File: config.mk
export PLATFORM = ihp-sg13g2
export DESIGN_NAME = tbird_button_encoder
export DESIGN_NICKNAME = d
export VERILOG_FILES = /design/src/rtl/tbird_pkg.sv /design/src/rtl/button_debouncer.sv /design/src/rtl/tbird_button_encoder.sv
export SDC_FILE = /design/constraint.sdc
export NUM_CORES = 1
export LEC_CHECK = 0
export BUFFER_PORTS_ARGS = -buffer_cell sg13g2_buf_1
export CAP_MARGIN = 25
export CORE_ASPECT_RATIO = 1.2
export CORE_MARGIN = 24
export CORE_UTILIZATION = 65
export CTS_BUF_LIST = sg13g2_buf_2 sg13g2_buf_4 sg13g2_buf_8
export CTS_CLUSTER_SIZE = 5
export DETAILED_ROUTE_END_ITERATION = 12
export HOLD_SLACK_MARGIN = 0.1
export PLACE_DENSITY = 0.91
export SLEW_MARGIN = 25
export SYNTH_ARGS = -nofsm -noshare
export SYNTH_HDL_FRONTEND = slang
export SYNTH_SLANG_ARGS = --single-unit
export TNS_END_PERCENT = 30
File: constraint.sdc
create_clock -name clock -period 3.2 [get_ports clock]
set_clock_uncertainty 0.1 [all_clocks]
set_input_delay 0.32 -clock clock [delete_from_list [all_inputs] [get_ports clock]]
set_output_delay 0.32 -clock clock [all_outputs]
set_load 0.01 [all_outputs]
File: src/rtl/tbird_pkg.sv
// tbird_pkg: command codes and button bit positions shared by the taillight front end and its state machine.
package tbird_pkg;
  typedef enum logic [3:0] {
    CMD_IDLE   = 4'b1111,
    CMD_LEFT   = 4'b0111,
    CMD_HAZARD = 4'b1011,
    CMD_RESET  = 4'b1101,
    CMD_RIGHT  = 4'b1110
  } cmd_e;
  localparam int BTN_LEFT   = 3;
  localparam int BTN_HAZARD = 2;
  localparam int BTN_RESET  = 1;
  localparam int BTN_RIGHT  = 0;
endpackage

File: src/rtl/button_debouncer.sv
// button_debouncer: two-flop synchroniser, stable-count debounce and press pulse for one active-low button.
module button_debouncer #(
  parameter int DEBOUNCE_CYCLES = 500_000
) (
  input  logic clock,
  input  logic reset,
  input  logic raw_n_i,
  output logic level_n_o,
  output logic press_o
);
  localparam int CW = $clog2(DEBOUNCE_CYCLES + 1);
  logic [1:0] sync_q;
  logic [CW-1:0] cnt_q, cnt_d;
  logic lvl_q, lvl_d, press_q, press_d, diff, done;
  always_comb begin
    diff = sync_q[1] != lvl_q;
    done = diff && cnt_q == CW'(DEBOUNCE_CYCLES - 1);
    cnt_d = (diff && !done) ? cnt_q + CW'(1) : '0;
    lvl_d = lvl_q ^ done;
    press_d = done & lvl_q;
  end
  always_ff @(posedge clock) begin
    if (reset) begin
      sync_q <= 2'b11;
      cnt_q <= '0;
      lvl_q <= 1'b1;
      press_q <= 1'b0;
    end else begin
      sync_q <= {sync_q[0], raw_n_i};
      cnt_q <= cnt_d;
      lvl_q <= lvl_d;
      press_q <= press_d;
    end
  end
  assign level_n_o = lvl_q;
  assign press_o = press_q;
endmodule

File: src/rtl/tbird_button_encoder.sv
// tbird_button_encoder: turns four raw active-low buttons into a stable command code and slow enable for the taillight FSM.
module tbird_button_encoder
  import tbird_pkg::*;
#(
  parameter int CLK_HZ          = 50_000_000,
  parameter int TICK_HZ         = 4,
  parameter int DEBOUNCE_CYCLES = 500_000
) (
  input  logic       clock,
  input  logic       reset,
  input  logic [3:0] buttons_n,
  output logic [3:0] command,
  output logic       enable,
  output logic       hazard_active
);
  localparam int HALF = CLK_HZ / (2 * TICK_HZ);
  localparam int HW = $clog2(HALF);
  logic [3:0] level_n, press;
  logic [HW-1:0] tick_q, tick_d;
  logic en_q, en_d, wrap, fall_tick;
  logic haz_q, haz_d, pend_q, pend_d, rst_req;
  cmd_e cmd_q, cmd_d, cmd_sel;
  logic unused_ok;
  for (genvar i = 0; i < 4; i++) begin : g_btn
    button_debouncer #(.DEBOUNCE_CYCLES(DEBOUNCE_CYCLES)) u_db (
      .clock(clock),
      .reset(reset),
      .raw_n_i(buttons_n[i]),
      .level_n_o(level_n[i]),
      .press_o(press[i])
    );
  end
  assign unused_ok = ^{level_n[BTN_HAZARD], press[BTN_LEFT], press[BTN_RIGHT]};
  // Command only moves on enable's falling edge, so every rising edge sees a settled code.
  always_comb begin
    wrap = tick_q == HW'(HALF - 1);
    tick_d = wrap ? '0 : tick_q + HW'(1);
    en_d = en_q ^ wrap;
    fall_tick = wrap & en_q;
    haz_d = press[BTN_RESET] ? 1'b0 : haz_q ^ press[BTN_HAZARD];
    pend_d = fall_tick ? 1'b0 : pend_q | press[BTN_RESET];
    rst_req = pend_q | ~level_n[BTN_RESET];
    cmd_sel = rst_req ? CMD_RESET :
              haz_q ? CMD_HAZARD :
              (!level_n[BTN_LEFT] && level_n[BTN_RIGHT]) ? CMD_LEFT :
              (level_n[BTN_LEFT] && !level_n[BTN_RIGHT]) ? CMD_RIGHT : CMD_IDLE;
    cmd_d = fall_tick ? cmd_sel : cmd_q;
  end
  always_ff @(posedge clock) begin
    if (reset) begin
      tick_q <= '0;
      en_q <= 1'b0;
      haz_q <= 1'b0;
      pend_q <= 1'b0;
      cmd_q <= CMD_IDLE;
    end else begin
      tick_q <= tick_d;
      en_q <= en_d;
      haz_q <= haz_d;
      pend_q <= pend_d;
      cmd_q <= cmd_d;
    end
  end
  assign command = cmd_q;
  assign enable = en_q;
  assign hazard_active = haz_q;
endmodule
==> results of run 1 <==
## path summary, 6_finish.rpt
kind,endpoint,slack (ns),cells past startpoint
max,g_btn[1].u_db.cnt_q[14],1.40,6
min,hazard_active,0.18,1
max reg2reg,g_btn[1].u_db.cnt_q[14],1.40,6
min reg2reg,hazard_active,0.18,1
## power by group through the flow
stage / clock network [mW] / logic, mW / registers (mW)
after detailed placement: 0 / 0.0345 / 2.04
after floorplan: 0 / 0.0336 / 2.04
after global routing: 1.29 / 0.0495 / 2.02
final: 1.20 / 0.0433 / 2.02
after global placement: 0 / 0.0334 / 2.04
after CTS: 1.21 / 0.0394 / 2.02
## layer usage
layer   share of wire  track usage  routed length, microns
Metal5        0.00093            0                      14
Metal4          0.040      0.00329                     605
Metal3           0.34       0.0844                    5100
Metal2           0.62        0.212                    9380
## synth_stat cells, types with 4 or more instances
| cell | n |
|---|---|
| and2_1 | 5 |
| and3_1 | 6 |
| buf_1 | 9 |
| buf_2 | 5 |
| buf_4 | 9 |
| buf_8 | 6 |
| dfrbpq_1 | 120 |
| inv_1 | 22 |
| nand2_1 | 31 |
| nand2b_1 | 7 |
| nand3_1 | 33 |
| nand4_1 | 25 |
| nor2_1 | 116 |
| nor2b_1 | 5 |
| nor3_1 | 8 |
| nor4_1 | 21 |
| o21ai_1 | 4 |
| or2_1 | 11 |
| xnor2_1 | 51 |
| xor2_1 | 48 |
## what timing repair did
action,4_1_cts,5_1_grt
hold buffers,6,0
hold endpoints to repair,5,0
setup endpoints to repair,0,0
## flip-flops by register name, summed over array words and instances (netlist names)
signal                count
command                   4
enable                    1
g_btn.u_db.cnt_q         76
g_btn.u_db.level_n_o      4
g_btn.u_db.press_o        2
g_btn.u_db.sync_q         8
hazard_active             1
pend_q                    1
tick_q                   23
## logic make-up (layout without fill, tap and decap cells)
logic type	count (synthesis)	in the layout
AOI/OAI and AO/OA	7	7
buffers and inverters	51	112
xor gates and xnor gates	99	99
DFF	120	120
muxes	2	2
and+or+nand+nor	286	286
other	1	120
## cell type report
type / instances / area, sq um / area share
clock buffers: 49 / 856 / 0.0705
clock inverters: 8 / 43.5 / 0.00359
flip-flops and latches: 120 / 5880 / 0.484
repair buffers: 33 / 294 / 0.0242
inverters: 22 / 120 / 0.00986
multi-input cells: 394 / 4080 / 0.336
tie cells: 120 / 871 / 0.0717
==> impl_metrics.py, run 1 <==
metrics = {
    "setup_path": {
        "worstReg2RegStart": "g_btn[1].u_db.cnt_q[1]",
        "path_cells": "nand4_1, nor2_1, nand4_1, nand3_1, buf_1, nor2_1",
        "cp-end-kind": "register",
        "slowest_delay_ns": 0.32,
        "cp_top_family": "simple AND/OR/NAND/NOR gates",
        "crit_type": "reg -> reg",
        "worstPathRequired_ns": 3.41,
        "start_kind": "register",
        "crit_fanout": 8,
        "crit_arrival_ns": 2.01,
        "crit_start": "g_btn[1].u_db.cnt_q[1]",
        "slowest_stage": "nand4_1",
        "critical_path_buf_inv_count": 1,
    },
    "pwr": {
        "power.net_switching_uw": 487,
        "p_comb_frac": 0.013,
        "pwr-share-clk": 0.368,
        "irDropWorstVdd_v": 0.00483,
        "intPower_mw": 2.77,
        "swShare": 0.149,
        "power_density_nw_per_um2": 269,
        "power.leakage_nw": 295,
        "finalPower_mw": 3.26,
        "sequentialPowerShare": 0.619,
    },
    "yosys": {
        "ys.flop_type": "dfrbpq_1",
        "ys.warnings.count": 1,
        "synth_comb_area_leader": "simple AND/OR/NAND/NOR gates",
        "postSynthAreaPerCell_sq_um": 18.5,
        "synth_cells": 566,
        "synth-xor-area-share": 0.137,
        "synth_simple_gate_area_frac": 0.243,
        "syn_area_sq_um": 10500,
        "synth_mux_area_frac": 0.00347,
        "yosys.area.top_type_share": 0.562,
        "ys_types": 30,
        "synthTopCellsByArea": "dfrbpq_1 56%, nor2_1 8.0%, xnor2_1 7.1%",
        "seq_area_frac_synth": 0.562,
        "yosysTopAreaCell": "dfrbpq_1",
        "synth_seq_cells": 120,
        "synth_compound_area_frac": 0.00607,
    },
    "detailed_routing": {
        "wire_per_inst_microns": 20.2,
        "ant_nets": 0,
        "avgViaCountPerCell": 5.47,
        "vias": 4082,
        "dr.first_iter.drc_count": 242,
        "drt-total-wl_microns": 15100,
        "drtPass1Iterations": 4,
        "drc": 0,
    },
    "final_layout": {
        "final_nets": 746,
        "fillers": 591,
        "drive_gt1_frac": 0.0737,
        "diodes": 0,
        "post-route-util": 0.771,
        "stdcell_area_sq_um": 12100,
        "area_growth_pct": 16.0,
        "mostFrequentLayoutCells": "120 x dfrbpq_1, 120 x tiehi, 116 x nor2_1, 51 x xnor2_1, 48 x xor2_1",
        "fin_cells": 746,
    },
    "grt": {
        "grt_start_max_net_pins": 17,
        "antenna_found_initial": 0,
        "track_usage": 0.0710,
        "grt_pass1_vias": 4104,
        "grt_overflow_total": 0,
        "grt_first_pass_wirelength_microns": 25100,
    },
    "sta": {
        "setup-violations-final": 0,
        "rsz0062_at_grt": "no",
        "fmax_mhz": 556,
        "whs_ns": 0.180,
        "tightest_slew_ns": 0.439,
        "finalHoldViolCount": 0,
        "period_needed_ns": 1.80,
        "period_share": 0.562,
        "slew-limit-headroom": 0.825,
        "fin_tns_setup_ns": 0,
        "drv_fanout": 1,
        "fin_ws_ns": 1.40,
        "slew_viol_final": 0,
    },
    "place": {
        "placed_area_sq_um": 11100,
        "port_buffers": 11,
        "pre_cts_ws_ns": 1.45,
        "hpwl_microns": 10600,
        "place_inst": 683,
        "gp_congestion": 0.454,
    },
    "clock_network": {
        "cts_setup_buffers": 0,
        "numCtsBuffers": 49,
        "clock-sinks": 120,
        "ctsHtreeMaxLevel": 5,
        "cts_repair_resize_count": 0,
        "cts_buffer_depth": 3,
        "root_buffer": "buf_4",
        "tritoncts": "built",
        "cts.clk_slew.worst_paths_ns": 0.04,
        "insertion_delay_ns": 0.43,
    },
    "die": {
        "ios": 12,
        "core_sq_um": 15700,
        "die_w_microns": 164,
        "tap_cells": 0,
        "rows": 36,
        "dieArea_sq_um": 30600,
        "start_util": 0.665,
        "die_h_microns": 187,
    },
    "outcome": {
        "violations": "fanout limit",
        "outcome": "finished with violations",
    },
    "run": {
        "cap_violations": 0,
    },
    "worst_hold_path": {
        "min_path_type": "reg -> reg",
        "min_from": "g_btn[1].u_db.press_o",
    },
}
Power figures use the tool's default switching activity.
==> inputs of run 2 (changes only) <==
--- a/config.mk
+++ b/config.mk
@@ -9,12 +9,12 @@
 export CAP_MARGIN = 25
 export CORE_ASPECT_RATIO = 1.2
 export CORE_MARGIN = 24
-export CORE_UTILIZATION = 65
+export CORE_UTILIZATION = 62
 export CTS_BUF_LIST = sg13g2_buf_2 sg13g2_buf_4 sg13g2_buf_8
 export CTS_CLUSTER_SIZE = 5
 export DETAILED_ROUTE_END_ITERATION = 12
 export HOLD_SLACK_MARGIN = 0.1
-export PLACE_DENSITY = 0.91
+export PLACE_DENSITY = 0.88
 export SLEW_MARGIN = 25
 export SYNTH_ARGS = -nofsm -noshare
 export SYNTH_HDL_FRONTEND = slang
==> constraint.sdc (replaced) <==
create_clock -name clock -period 1.7 [get_ports clock]
set_clock_uncertainty 0.1 [all_clocks]
set_input_delay 0.17 -clock clock [delete_from_list [all_inputs] [get_ports clock]]
set_output_delay 0.17 -clock clock [all_outputs]
set_load 0.01 [all_outputs]
==> run 2 against run 1 <==
The flow still finishes with violations (fanout limit). Clock power grew to 2.6 times the previous value. Global-route usage decreased by 0.40 points. Final area up 2.9%. Critical path depth did not move. Sequential power is 89% higher. Sequential share of layout area is 1.4 points lower. First-iteration DRC count increased by 8.7%. Worst hold slack lost 0.022 ns. Die area is 3.5% higher. Wire length fell by 1.1%.
==> impl_metrics.py, run 2 (synthesis gave the netlist of run 1 again) <==
metrics = {
    "detailed_routing": {
        "drtPass1Iterations": 4,
        "avgViaCountPerCell": 5.40,
        "ant_nets": 0,
        "drt-total-wl_microns": 14900,
        "wire_per_inst_microns": 19.8,
        "dr.first_iter.drc_count": 263,
        "drc": 0,
        "vias": 4066,
    },
    "grt": {
        "antenna_found_initial": 0,
        "track_usage": 0.0670,
        "grt_start_max_net_pins": 17,
        "grt_first_pass_wirelength_microns": 25000,
        "grt_pass1_vias": 4093,
        "grt_overflow_total": 0,
    },
    "clock_network": {
        "ctsHtreeMaxLevel": 5,
        "cts_buffer_depth": 3,
        "tritoncts": "built",
        "root_buffer": "buf_8",
        "insertion_delay_ns": 0.30,
        "numCtsBuffers": 49,
        "clock-sinks": 120,
        "cts.clk_slew.worst_paths_ns": 0.02,
        "cts_setup_buffers": 0,
    },
    "setup_path": {
        "crit_arrival_ns": 1.63,
        "r2r_cells": 6,
        "r2r_slack_ns": 0.14,
        "crit_type": "reg -> reg",
        "cp-end-kind": "register",
        "rr_endpoint": "tick_q[11]",
        "crit_fanout": 6,
        "worstPathRequired_ns": 1.77,
        "worstReg2RegStart": "tick_q[0]",
        "start_kind": "register",
    },
    "place": {
        "placed_area_sq_um": 11200,
        "pre_cts_ws_ns": 0.150,
        "gp_congestion": 0.480,
        "hpwl_microns": 10400,
        "port_buffers": 11,
    },
    "die": {
        "tap_cells": 0,
        "start_util": 0.631,
        "dieArea_sq_um": 31700,
        "ios": 12,
        "die_w_microns": 167,
        "rows": 37,
        "core_sq_um": 16600,
        "die_h_microns": 190,
    },
    "final_layout": {
        "reg.largest.list": "g_btn.u_db.cnt_q: 76 flops, tick_q: 23 flops, g_btn.u_db.sync_q: 8 flops",
        "mostFrequentLayoutCells": "120 x dfrbpq_1, 120 x tiehi, 116 x nor2_1, 51 x xnor2_1, 49 x buf_8",
        "top_register": "g_btn.u_db.cnt_q",
        "final_nets": 753,
        "drive_gt1_frac": 0.0744,
        "area_growth_pct": 19.4,
        "diodes": 0,
        "post-route-util": 0.753,
        "stdcell_area_sq_um": 12500,
        "largest_reg_flops": 76,
    },
    "pwr": {
        "finalPower_mw": 6.97,
        "power_density_nw_per_um2": 558,
        "power.leakage_nw": 331,
        "irDropWorstVdd_v": 0.0103,
    },
    "worst_hold_path": {
        "min_from": "g_btn[1].u_db.press_o",
        "hold_depth": 1,
        "min_to": "hazard_active",
        "min_path_type": "reg -> reg",
    },
    "sta": {
        "tightest_slew_ns": 0.394,
        "setup-violations-final": 0,
        "fin_ws_ns": 0.140,
        "drv_fanout": 1,
        "slew_viol_final": 0,
        "period_share": 0.918,
        "finalHoldViolCount": 0,
        "rsz0062_at_grt": "no",
        "period_needed_ns": 1.56,
        "slew-limit-headroom": 0.843,
        "fin_tns_setup_ns": 0,
        "fmax_mhz": 641,
    },
    "run": {
        "cap_violations": 0,
    },
    "outcome": {
        "violations": "fanout limit",
        "outcome": "finished with violations",
    },
}
==> run 2: metrics by stage <==
step                cells  hold slack (ns)
global placement      691            0.148
CTS                   753            0.157
finish                753            0.158
global route          753            0.174
detailed placement    691            0.153
floorplan             685            0.137
==> run 2: cell type report <==
cell class | instances | area [sq um]
inverter | 22 | 120
clock buffer | 49 | 1160
timing repair buffer | 40 | 336
tie | 120 | 871
clock inverter | 8 | 43.5
sequential | 120 | 5880
multi-input combinational | 394 | 4090
fill | 665 | 4090
==> run 2: repair_timing <==
item,CTS,global route
endpoints found under the setup margin,0,3
hold buffers,5,0
resized for setup,0,1
hold endpoints to repair,7,0
==> run 2: worst max path at each step <==
stage                           startpoint                      end  slack, ns
floorplan                       tick_q[13]               command[2]       0.45
CTS                              tick_q[0]               tick_q[15]       0.11
finish                           tick_q[0]               tick_q[11]       0.14
global placement                 tick_q[0]               tick_q[16]       0.25
global route        g_btn[1].u_db.cnt_q[1]  g_btn[1].u_db.cnt_q[14]      0.003
detailed placement  g_btn[1].u_db.cnt_q[1]  g_btn[1].u_db.cnt_q[16]       0.15
==> run 2: power breakdown <==
part / internal [mW] / switching, mW / total, mW
Sequential: 3.80 / 0.00874 / 3.81
Combinational: 0.0209 / 0.0586 / 0.0796
Clock: 2.12 / 0.961 / 3.08
Total: 5.94 / 1.03 / 6.97
==> run 2: critical path, cell delays in order, from the launching register on <==
cell and delay [ns]:
dfrbpq_1 0.22, nand4_1 0.33, or3_1 0.30, buf_1 0.15
nor3_1 0.15, xnor2_1 0.13, nor2_1 0.05
==> run 2: routing by layer <==
| layer | global-route usage | wire length (microns) |
|---|---|---|
| Metal3 | 0.0855 | 5370 |
| Metal5 | 0 | 0 |
| Metal2 | 0.194 | 9100 |
| Metal4 | 0.00156 | 467 |
